File: src/rtl/config_shift_loader.sv
// -----------------------------------------------------------------------------
// config_shift_loader
//
// Serial configuration loader for the HINP chip family. A parallel config word
// is latched when a start request is accepted in IDLE. The word is then shifted
// out MSB-first on sinp. sclk is generated by dividing clk: each bit takes
// 2*HALF_PER clk cycles, HALF_PER low and then HALF_PER high. busy covers the
// whole transfer. done pulses for one cycle in the first idle cycle afterwards,
// and a new start is accepted in that same cycle.
//
// Parameters
//   CFG_W     config word width / chip chain length (>= 2)
//   HALF_PER  sclk half-period in clk cycles (>= 1)
//
// Ports
//   clk       system clock, rising edge
//   reset     asynchronous, active-high reset
//   start     transfer request, only looked at while idle
//   cfg_word  config word, latched on an accepted start
//   busy      high while a transfer is in progress
//   done      one-cycle completion pulse
//   sinp      serial data to the chip
//   sclk      serial clock to the chip
//   sout      chain return from the chip        (CFG_READBACK_EN only)
//   rb_word   captured chain return             (CFG_READBACK_EN only)
//   rb_err    returned word != previous load    (CFG_READBACK_EN only)
//
// Build option
//   CFG_READBACK_EN  When defined, the chain return is captured and compared
//                    against the previously loaded word. When undefined, the
//                    readback ports and logic are absent. Serial output timing
//                    is identical in both builds.
// -----------------------------------------------------------------------------
module config_shift_loader #(
  parameter int CFG_W    = 48,
  parameter int HALF_PER = 10
) (
  input  logic             clk,
  input  logic             reset,
  input  logic             start,
  input  logic [CFG_W-1:0] cfg_word,
  output logic             busy,
  output logic             done,
  output logic             sinp,
  output logic             sclk
`ifdef CFG_READBACK_EN
  ,
  input  logic             sout,
  output logic [CFG_W-1:0] rb_word,
  output logic             rb_err
`endif
);

  localparam int PH_W = $clog2(HALF_PER + 1);
  localparam int BC_W = $clog2(CFG_W);
  localparam logic [PH_W-1:0] PH_LAST = PH_W'(HALF_PER - 1);
  localparam logic [BC_W-1:0] BC_LAST = BC_W'(CFG_W - 1);

  typedef enum logic [1:0] {
    IDLE  = 2'd0,
    SETUP = 2'd1,
    HIGH  = 2'd2
  } state_t;

  state_t             state_q, state_d;
  logic [PH_W-1:0]    phase_q, phase_d;
  logic [BC_W-1:0]    bitcnt_q, bitcnt_d;
  logic [CFG_W-1:0]   shreg_q, shreg_d;
  logic               done_d;
  logic               phase_end;

  assign phase_end = (phase_q == PH_LAST);

  always_comb begin
    state_d  = state_q;
    phase_d  = phase_q;
    bitcnt_d = bitcnt_q;
    shreg_d  = shreg_q;
    done_d   = 1'b0;
    case (state_q)
      IDLE: begin
        if (start) begin
          shreg_d  = cfg_word;
          bitcnt_d = BC_LAST;
          phase_d  = '0;
          state_d  = SETUP;
        end
      end
      SETUP: begin
        if (phase_end) begin
          phase_d = '0;
          state_d = HIGH;
        end else begin
          phase_d = phase_q + PH_W'(1);
        end
      end
      HIGH: begin
        if (phase_end) begin
          phase_d = '0;
          if (bitcnt_q != '0) begin
            // The next bit is presented in the same cycle sclk falls.
            bitcnt_d = bitcnt_q - BC_W'(1);
            shreg_d  = {shreg_q[CFG_W-2:0], 1'b0};
            state_d  = SETUP;
          end else begin
            state_d = IDLE;
            done_d  = 1'b1;
          end
        end else begin
          phase_d = phase_q + PH_W'(1);
        end
      end
      default: state_d = IDLE;
    endcase
  end

  // The outputs are registered from the next-state values. This keeps sclk and
  // sinp glitch-free at the pins and still aligned with the state they describe.
  always_ff @(posedge clk or posedge reset) begin
    if (reset) begin
      state_q  <= IDLE;
      phase_q  <= '0;
      bitcnt_q <= '0;
      shreg_q  <= '0;
      busy     <= 1'b0;
      done     <= 1'b0;
      sclk     <= 1'b0;
      sinp     <= 1'b0;
    end else begin
      state_q  <= state_d;
      phase_q  <= phase_d;
      bitcnt_q <= bitcnt_d;
      shreg_q  <= shreg_d;
      busy     <= (state_d != IDLE);
      done     <= done_d;
      sclk     <= (state_d == HIGH);
      sinp     <= (state_d != IDLE) && shreg_d[CFG_W-1];
    end
  end

`ifdef CFG_READBACK_EN
  logic [CFG_W-1:0] latched_q;
  logic [CFG_W-1:0] prev_word_q;
  logic [CFG_W-1:0] rb_next;
  logic             rb_sample;

  // sout is taken in the first cycle of each high phase, the cycle sclk rises.
  assign rb_sample = (state_q == HIGH) && (phase_q == '0);
  // Compare against rb_next rather than rb_word. With HALF_PER=1 the last bit
  // arrives in the same cycle as completion.
  assign rb_next   = rb_sample ? {rb_word[CFG_W-2:0], sout} : rb_word;

  always_ff @(posedge clk or posedge reset) begin
    if (reset) begin
      rb_word     <= '0;
      rb_err      <= 1'b0;
      latched_q   <= '0;
      prev_word_q <= '0;
    end else begin
      rb_word <= rb_next;
      if ((state_q == IDLE) && start) begin
        latched_q <= cfg_word;
      end
      if (done_d) begin
        rb_err      <= (rb_next != prev_word_q);
        prev_word_q <= latched_q;
      end
    end
  end
`endif

endmodule

File: config.mk
export PLATFORM = ihp-sg13g2
export DESIGN_NAME = config_shift_loader
export DESIGN_NICKNAME = d
export VERILOG_FILES = /design/src/rtl/config_shift_loader.sv
export SDC_FILE = /design/constraint.sdc
export NUM_CORES = 1
export LEC_CHECK = 0
export ABC_AREA = 1
export BUFFER_PORTS_ARGS = -buffer_cell sg13g2_buf_2
export CAP_MARGIN = 20
export CORE_UTILIZATION = 37
export CTS_BUF_LIST = sg13g2_buf_4 sg13g2_buf_8 sg13g2_buf_16
export DETAILED_ROUTE_END_ITERATION = 6
export PLACE_DENSITY = 0.59
export SKIP_CTS_REPAIR_TIMING = 1
export SYNTH_ARGS = -nofsm -noshare
export SYNTH_HDL_FRONTEND = slang
export SYNTH_SLANG_ARGS = --single-unit
File: constraint.sdc
create_clock -name clk -period 3.8 [get_ports clk]
set_clock_uncertainty 0.15 [all_clocks]
set_input_delay 0.76 -clock clk [delete_from_list [all_inputs] [get_ports clk]]
set_output_delay 0.76 -clock clk [all_outputs]
set_load 0.1 [all_outputs]
==> results of run 1 <==
[stage by stage]
step | hold slack [ns] | std cells | power [uW] | setup slack [ns] | instance area [um2]
after floorplan | 0.118 | 353 | 1690 | 1.58 | 5370
after global placement | 0.133 | 422 | 1790 | 1.82 | 5930
after detailed placement | 0.137 | 422 | 1800 | 1.77 | 5930
after CTS | 0.153 | 440 | 2680 | 1.95 | 6670
after global routing | 0.172 | 440 | 2790 | 1.85 | 6670
final | 0.148 | 440 | 2660 | 1.97 | 6670
[cells in the mapped netlist, drive strengths merged]
cell type,number
buf,16
o21ai,12
nand4,1
a21oi,4
nand2,154
nor2,18
inv,24
xnor2,1
a21o,1
nor2b,1
nor3,9
nand3,49
dfrbpq,63
[state kept, by name, indices dropped and copies added (netlist names)]
| signal | cells |
|---|---|
| sinp | 1 |
| state_q | 1 |
| phase_q | 4 |
| busy | 1 |
| shreg_q | 48 |
| sclk | 1 |
| done | 1 |
| bitcnt_q | 6 |
[where the power goes]
group | switching [uW] | total, uW | internal (uW)
clock | 231 | 874 | 643
sequential | 100 | 1410 | 1310
combinational | 232 | 382 | 150
[per-layer routing]
layer   vias up  global-route usage, %  share of wire [%]
Metal5        -                      0              0.033
Metal4        2                      0               0.63
Metal3       15                   9.18                 46
Metal2      999                   13.4                 53
Metal1     1343                      -                  -
[cell families (layout without fill, tap and decap cells)]
kind of cell | count (synthesis) | after routing | share of synthesized area, %
simple gates | 232 | 232 | 33.9
flops | 63 | 63 | 57.5
buf+inv | 40 | 127 | 5.44
compound gates | 17 | 17 | 2.94
xor+xnor | 1 | 1 | 0.270
[area by class of cell]
class                      instances  area, um2
inverter                          24        134
multi-input combinational        250       1990
timing repair buffer              85        715
sequential                        63       3090
clock buffer                      17        740
clock inverter                     1       5.44
fill                             870       7390
[cells in the final DEF, fill, tap and decap left out, drive strengths merged]
cell type  netlist  routed
nand2          154     154
buf             16     102
dfrbpq          63      63
nand3           49      49
inv             24      25
nor2            18      18
o21ai           12      12
nor3             9       9
a21oi            4       4
a21o             1       1
nand4            1       1
xnor2            1       1
nor2b            1       1
[worst paths after layout]
| kind | from | end | slack [ns] | cells after the start |
|---|---|---|---|---|
| max in group asynchronous | reset | phase_q[2] | 2.32 | 5 |
| min reg2reg | bitcnt_q[3] | bitcnt_q[3] | 0.15 | 2 |
| max reg2reg | bitcnt_q[0] | bitcnt_q[2] | 2.03 | 10 |
| max | sclk | sclk | 1.97 | 1 |
| min | bitcnt_q[3] | bitcnt_q[3] | 0.15 | 2 |
| min in group asynchronous | reset | shreg_q[7] | 0.46 | 2 |
==> results.py, run 1 <==
metrics = {
    "worst_setup_path": {
        "cp.required_ns": 2.89,
        "worst_setup_path_end_kind": "output pin",
        "cp_cell_sequence": "buf_2",
        "critPathMaxStageDelay_ns": 0.24,
        "arrival_ns": 0.92,
        "critical_path.startpoint_type": "flop",
        "worstSetupPathType": "reg -> out",
        "cpMaxStageDelayCell": "buf_2",
        "crit_fanout": 5,
        "cp_num_buf_inv": 1,
        "cp_top_family": "buffers and inverters",
    },
    "synthesis": {
        "syn_area_um2": 5370,
        "synth_area_leader_cell": "dfrbpq_1",
        "synth_area_leaders": "dfrbpq_1 (57%), nand2_1 (21%), nand3_1 (8.3%), inv_1 (2.2%), o21ai_1 (2.0%)",
        "synth-seq-cells": 63,
        "ys_types": 19,
        "yosys_warnings": 1,
        "synth_nets": 404,
        "ys_seq_area_share_pct": 57.5,
        "netlist_instances": 353,
        "synth.top_cell.area_share_pct": 57.5,
        "avgSynthCellArea_um2": 15.2,
    },
    "sta": {
        "period_needed_ns": 1.83,
        "max_freq_mhz": 547,
        "period_share_pct": 48.1,
        "maxSlewViolCount": 0,
        "worst_slew_margin_rel_pct": 86.9,
        "worst_pin_slew_ns": 0.329,
        "grt_setup_unrepaired": "false",
        "hold_viol_final": 0,
        "drv_fanout": 1,
        "setup_viol": 0,
        "setup_tns_ns": 0,
    },
    "power": {
        "power_leakage_uw": 0.499,
        "p_per_area_nw_per_um2": 399,
        "ir_worst_vdd_mv": 4.84,
    },
    "outcome": {
        "violations": "fanout limit",
        "status": "complete, but fails checks",
    },
    "drt": {
        "wl_metal4_um": 57,
        "viasPerCell": 5.36,
        "drc": 0,
        "wl_per_cell_um": 20.5,
        "first_pass_iters": 4,
        "wl_metal3_um": 4160,
        "wl_um": 9040,
        "drt-metal2-wl_um": 4820,
        "antenna_left": 0,
        "drt-initial-drc-count": 116,
        "route.vias.total": 2359,
    },
    "clock_tree": {
        "root_buffer": "buf_4",
        "cts.sinks": 63,
        "cts_tree": "done",
        "h-tree-depth": 4,
        "clk_latency_ns": 0.45,
        "cts_buffer_depth": 2,
        "path_clk_slew_ns": 0.03,
        "cts_inserted_buffers": 17,
    },
    "global_route": {
        "grtUsageTotal_pct": 5.52,
        "grt_max_degree": 17,
        "antenna_found_initial": 0,
        "grt_pass1_wl_um": 14900,
        "grt_overflow": 0,
        "grt_pass1_vias": 2574,
    },
    "floorplanning": {
        "taps": 0,
        "dieArea_um2": 24200,
        "rows": 31,
        "ios": 55,
        "core_um2": 14100,
        "die_x_um": 155,
        "dieHeight_um": 155,
        "initial_core_util_pct": 38.2,
    },
    "final_layout": {
        "drive_above_1_share_pct": 18.0,
        "fin_util_pct": 47.5,
        "nNetsFinal": 492,
        "n_antenna_cell": 0,
        "area.growth.synth_to_final_pct": 24.3,
    },
    "job": {
        "cap_viol_max_count": 0,
    },
    "placement": {
        "gp_congestion": 0.502,
        "portBuffers": 54,
        "dp.final_hpwl_um": 7050,
    },
    "min_path": {
        "holdCritPathClass": "reg -> reg",
    },
}
No activity file was read; power rests on OpenSTA's default activity.
==> run 2: changes to the inputs <==
==> constraint.sdc (replaced) <==
create_clock -name clk -period 1.8 [get_ports clk]
set_clock_uncertainty 0.15 [all_clocks]
set_input_delay 0.36 -clock clk [delete_from_list [all_inputs] [get_ports clk]]
set_output_delay 0.36 -clock clk [all_outputs]
set_load 0.1 [all_outputs]
==> run 2 against run 1 <==
The run still ends with fanout limit unresolved. Global-route usage rose by 0.27 points. Register-to-register slack got worse by 1.8 ns. Clock power grew 110%. Power is 110% higher. Setup slack got worse by 1.8 ns. Hold slack got worse by 0.11 ns. Critical path depth rose by 9. Combinational power grew 140%. Wire length grew 13%. Sequential cell count unchanged. Final cell count rose by 12%. Highest routed layer is now Metal4.
==> results.py, run 2 (synthesis gave the netlist of run 1 again) <==
metrics = {
    "global_route": {
        "antenna_found_initial": 0,
        "grtUsageTotal_pct": 5.80,
        "use_metal3_pct": 9.80,
        "grt_use_metal4_pct": 0,
        "grt_pass1_wl_um": 15600,
        "use_metal2_pct": 13.8,
        "grt_overflow": 0,
        "grt-busiest-layer": "Metal2",
        "grt_pass1_vias": 2710,
        "grt_max_degree": 17,
    },
    "sta": {
        "worst_slew_margin_rel_pct": 86.8,
        "period_share_pct": 87.8,
        "drv_fanout": 1,
        "grt_setup_unrepaired": "false",
        "max_freq_mhz": 633,
        "setup_viol": 0,
        "hold_viol_final": 0,
        "setup_tns_ns": 0,
        "maxSlewViolCount": 0,
        "worst_pin_slew_ns": 0.331,
        "period_needed_ns": 1.58,
        "worst_hold_slack_ns": 0.0402,
    },
    "floorplanning": {
        "initial_core_util_pct": 38.2,
        "ios": 55,
        "taps": 0,
        "dieHeight_um": 155,
        "die_x_um": 155,
        "core_um2": 14100,
        "rows": 31,
        "dieArea_um2": 24200,
    },
    "drt": {
        "viasPerCell": 5.33,
        "wl_per_cell_um": 20.7,
        "wl_um": 10200,
        "drc": 0,
        "route.vias.total": 2632,
        "antenna_left": 0,
        "first_pass_iters": 4,
        "drt-initial-drc-count": 125,
    },
    "worst_setup_path": {
        "crit_fanout": 8,
        "worstSetupPathType": "reg -> reg",
        "critical_path.startpoint_type": "flop",
        "arrival_ns": 1.77,
        "r2r-start": "phase_q[0]",
        "worst_setup_path_end_kind": "flop",
        "cp.required_ns": 1.99,
        "reg2reg_slack_ns": 0.22,
        "cp-startpoint": "phase_q[0]",
    },
    "power": {
        "switchingPower_uw": 1220,
        "pwr-share-comb_pct": 15.8,
        "swShare_pct": 21.3,
        "ir_worst_vdd_mv": 10.4,
        "p_clk_share_pct": 32.3,
        "power_leakage_uw": 0.468,
        "p_seq_share_pct": 52.0,
        "p_int_uw": 4500,
        "p_per_area_nw_per_um2": 762,
    },
    "final_layout": {
        "area.growth.synth_to_final_pct": 39.7,
        "final_cell_mix": "nand2_1 (153), dfrbpq_1 (63), buf_2 (59), nand3_1 (49), dlygate4sd3_1 (47)",
        "drive_above_1_share_pct": 17.2,
        "n_antenna_cell": 0,
        "final_common_cell": "nand2_1",
        "regMostFlops": "shreg_q",
        "top_regs": "shreg_q: 48 flops, bitcnt_q: 6 flops, phase_q: 4 flops",
        "largest_reg_flops": 48,
        "nNetsFinal": 546,
    },
    "min_path": {
        "hold_start": "cfg_word[47]",
        "holdCritPathClass": "in -> reg",
    },
    "outcome": {
        "status": "complete, but fails checks",
        "violations": "fanout limit",
    },
    "clock_tree": {
        "root_buffer": "buf_4",
        "cts.sinks": 63,
        "cts_tree": "done",
        "cts_buffer_depth": 2,
        "clk_latency_ns": 0.46,
        "cts_inserted_buffers": 17,
        "path_clk_slew_ns": 0.03,
        "h-tree-depth": 4,
    },
    "placement": {
        "gp_congestion": 0.499,
        "portBuffers": 54,
        "dp.final_hpwl_um": 7350,
    },
    "job": {
        "cap_viol_max_count": 0,
    },
}
-- run 2: cell types whose count changed in the layout (fill, tap and decap cells not counted), sizes merged --
cell | before | now
dlygate4sd3 | 0 | 47
buf | 102 | 109
-- run 2: final timing paths --
| path | cells past startpoint | to |
|---|---|---|
| worst max-delay path | 10 | shreg_q[22] |
| worst min-delay path | 4 | shreg_q[47] |
| worst max register to register | 10 | shreg_q[22] |
| worst min register to register | 2 | shreg_q[0] |
| max in group asynchronous | 4 | busy |
| min in group asynchronous | 3 | shreg_q[24] |
-- run 2: critical path, cell delays in order (launching register included) --
cell	delay, ns
dfrbpq_1	0.18
inv_2	0.05
nor2_2	0.05
nand3_1	0.19
inv_2	0.07
nand2_2	0.08
nor2_2	0.16
buf_1	0.19
buf_1	0.21
nand2_1	0.08
nand3_1	0.05
-- run 2: power groups by stage --
stage | combinational [uW] | sequential (uW) | clock (uW)
after floorplan | 560 | 3000 | 0
after global placement | 818 | 2990 | 0
after detailed placement | 848 | 2990 | 0
after CTS | 852 | 2970 | 1880
after global routing | 1040 | 3020 | 1940
final | 903 | 2970 | 1840
-- run 2: layer usage --
layer	wire length, um	vias to the layer above
Metal5	0	-
Metal3	4450	12
Metal4	109	0
Metal1	-	1455
Metal2	5650	1165
-- run 2: per-stage QoR --
step | setup WS (ns) | area, um2 | std cells | util [%] | total power [uW]
after floorplan | 0.297 | 5370 | 353 | - | 3560
after global placement | 0.272 | 5990 | 429 | 42.6 | 3800
after detailed placement | 0.227 | 5990 | 429 | 42.6 | 3830
after CTS | 0.206 | 6740 | 447 | 47.9 | 5700
after global routing | 0.0432 | 7500 | 494 | 53.4 | 6000
final | 0.220 | 7500 | 494 | 53.4 | 5720
-- run 2: layout make-up --
class,count,area [um2]
inverter,24,136
clock inverter,1,5.44
timing repair buffer,139,1540
fill,787,6560
multi-input combinational,250,1990
sequential,63,3090
clock buffer,17,740
==> run 3: changes to the inputs <==
==> constraint.sdc (replaced) <==
create_clock -name clk -period 1.9 [get_ports clk]
set_clock_uncertainty 0.15 [all_clocks]
set_input_delay 0.38 -clock clk [delete_from_list [all_inputs] [get_ports clk]]
set_output_delay 0.38 -clock clk [all_outputs]
set_load 0.1 [all_outputs]
==> run 3 against run 2 <==
The flow still finishes with violations (fanout limit). Core utilization fell by 0.55 points. Sequential cell count did not move. Highest routed layer unchanged. Sequential power fell by 5%. Critical path depth did not move. Combinational power fell by 7.5%. Critical endpoint is now shreg_q[26]. Power fell by 5.6%. Global-route usage fell by 0.075 points. Sequential share of layout area rose by 0.43 points. Maximum frequency rose by 6.3%. Register-to-register slack improved by 0.19 ns. Critical path type unchanged.
==> results.py, run 3 (synthesis gave the netlist of run 1 again) <==
metrics = {
    "final_layout": {
        "drive_above_1_share_pct": 17.6,
        "top_regs": "shreg_q: 48 flops, bitcnt_q: 6 flops, phase_q: 4 flops",
        "n_antenna_cell": 0,
        "area.growth.synth_to_final_pct": 38.2,
        "final_cell_mix": "nand2_1 (153), dfrbpq_1 (63), buf_2 (61), nand3_1 (49), dlygate4sd3_1 (43)",
        "largest_reg_flops": 48,
        "final_common_cell": "nand2_1",
        "nNetsFinal": 540,
        "regMostFlops": "shreg_q",
        "n_fill_cell": 793,
        "fin_cells": 488,
    },
    "sta": {
        "period_needed_ns": 1.49,
        "period_share_pct": 78.3,
        "max_freq_mhz": 672,
        "setup_tns_ns": 0,
        "maxSlewViolCount": 0,
        "hold_viol_final": 0,
        "drv_fanout": 1,
        "grt_setup_unrepaired": "false",
        "setup_viol": 0,
        "worst_pin_slew_ns": 0.327,
        "worst_slew_margin_rel_pct": 87.0,
    },
    "drt": {
        "antenna_left": 0,
        "drt-initial-drc-count": 111,
        "wl_um": 10000,
        "highest_layer": "Metal4",
        "wl_metal4_um": 105,
        "wl_per_cell_um": 20.5,
        "first_pass_iters": 4,
        "wl_metal3_um": 4340,
        "viasPerCell": 5.22,
        "route.vias.total": 2548,
        "drc": 0,
        "drt-metal2-wl_um": 5580,
    },
    "clock_tree": {
        "cts.sinks": 63,
        "h-tree-depth": 4,
        "cts_inserted_buffers": 17,
        "clk_latency_ns": 0.46,
        "root_buffer": "buf_4",
        "cts_tree": "done",
        "path_clk_slew_ns": 0.03,
        "cts_buffer_depth": 2,
    },
    "worst_setup_path": {
        "arrival_ns": 1.67,
        "cp.required_ns": 2.08,
        "critPathMaxStageDelay_ns": 0.19,
        "cpMaxStageDelayCell": "buf_1",
        "worst_setup_path_end_kind": "flop",
        "reg2reg_slack_ns": 0.41,
        "critical_path.startpoint_type": "flop",
        "cp_cell_sequence": "inv_2, nor2_2, nand3_1, inv_2, nand2_2, nor2_2, buf_1, buf_1, nand2_1, nand3_1",
        "crit_fanout": 8,
        "worstSetupPathType": "reg -> reg",
    },
    "floorplanning": {
        "initial_core_util_pct": 38.2,
        "dieArea_um2": 24200,
        "core_um2": 14100,
        "taps": 0,
        "rows": 31,
        "die_x_um": 155,
        "ios": 55,
        "dieHeight_um": 155,
    },
    "power": {
        "p_seq_share_pct": 52.2,
        "switchingPower_uw": 1140,
        "swShare_pct": 21.1,
        "power_leakage_uw": 0.472,
        "pwr-share-comb_pct": 15.5,
        "p_clk_share_pct": 32.4,
        "p_per_area_nw_per_um2": 727,
        "ir_worst_vdd_mv": 11.7,
        "p_int_uw": 4260,
    },
    "global_route": {
        "grt_max_degree": 17,
        "grtUsageTotal_pct": 5.72,
        "grt_pass1_wl_um": 15400,
        "grt_overflow": 0,
        "grt_pass1_vias": 2654,
        "antenna_found_initial": 0,
    },
    "placement": {
        "numPlacedInstances": 427,
        "dp.final_hpwl_um": 7440,
        "portBuffers": 54,
        "gp_congestion": 0.507,
    },
    "min_path": {
        "holdCritPathClass": "in -> reg",
    },
    "outcome": {
        "status": "complete, but fails checks",
        "violations": "fanout limit",
    },
    "job": {
        "cap_viol_max_count": 0,
    },
}
-- run 3: path summary, 6_finish.rpt --
check	to	start	cells after the start
setup / recovery	shreg_q[26]	phase_q[0]	10
hold / removal	shreg_q[14]	cfg_word[14]	3
setup reg to reg	shreg_q[26]	phase_q[0]	10
hold reg to reg	shreg_q[0]	shreg_q[0]	2
max in group asynchronous	done	reset	4
min in group asynchronous	shreg_q[3]	reset	2
-- run 3: critical path: cells and delay by family (launching register included) --
family | cells | cell delay (ns)
buf+inv | 4 | 0.48
flops | 1 | 0.18
simple gates | 6 | 0.54
-- run 3: power by group through the flow --
stage | registers [uW] | logic (uW) | clock network, uW
global route | 2870 | 964 | 1830
global placement | 2830 | 769 | 0
detailed placement | 2830 | 794 | 0
CTS | 2820 | 796 | 1770
floorplan | 2850 | 530 | 0
finish | 2810 | 835 | 1750
-- run 3: per-layer routing --
layer / vias to the layer above / track usage, %
Metal1: 1444 / -
Metal2: 1085 / 13.7
Metal3: 19 / 9.59
Metal4: 0 / 0
Metal5: - / 0
-- run 3: final cells by class --
cell class	instances	area [um2]	share of cell area [%]
clock inverter	1	5.44	0.0733
sequential	63	3090	41.6
inverter	24	134	1.81
clock buffer	17	740	9.97
multi-input combinational	250	1990	26.8
timing repair buffer	133	1470	19.7
-- run 3: per-stage QoR --
step	worst slack (ns)	power (uW)	hold WS, ns	instance area (um2)	util (%)
4_1_cts	0.388	5380	-0.0528	6720	47.8
6_report	0.413	5400	0.000311	7420	52.8
3_3_place_gp	0.402	3600	0.131	5980	42.5
3_5_place_dp	0.388	3630	0.137	5980	42.5
5_1_grt	0.221	5660	0.00452	7420	52.8
2_1_floorplan	0.0579	3380	0.118	5370	-
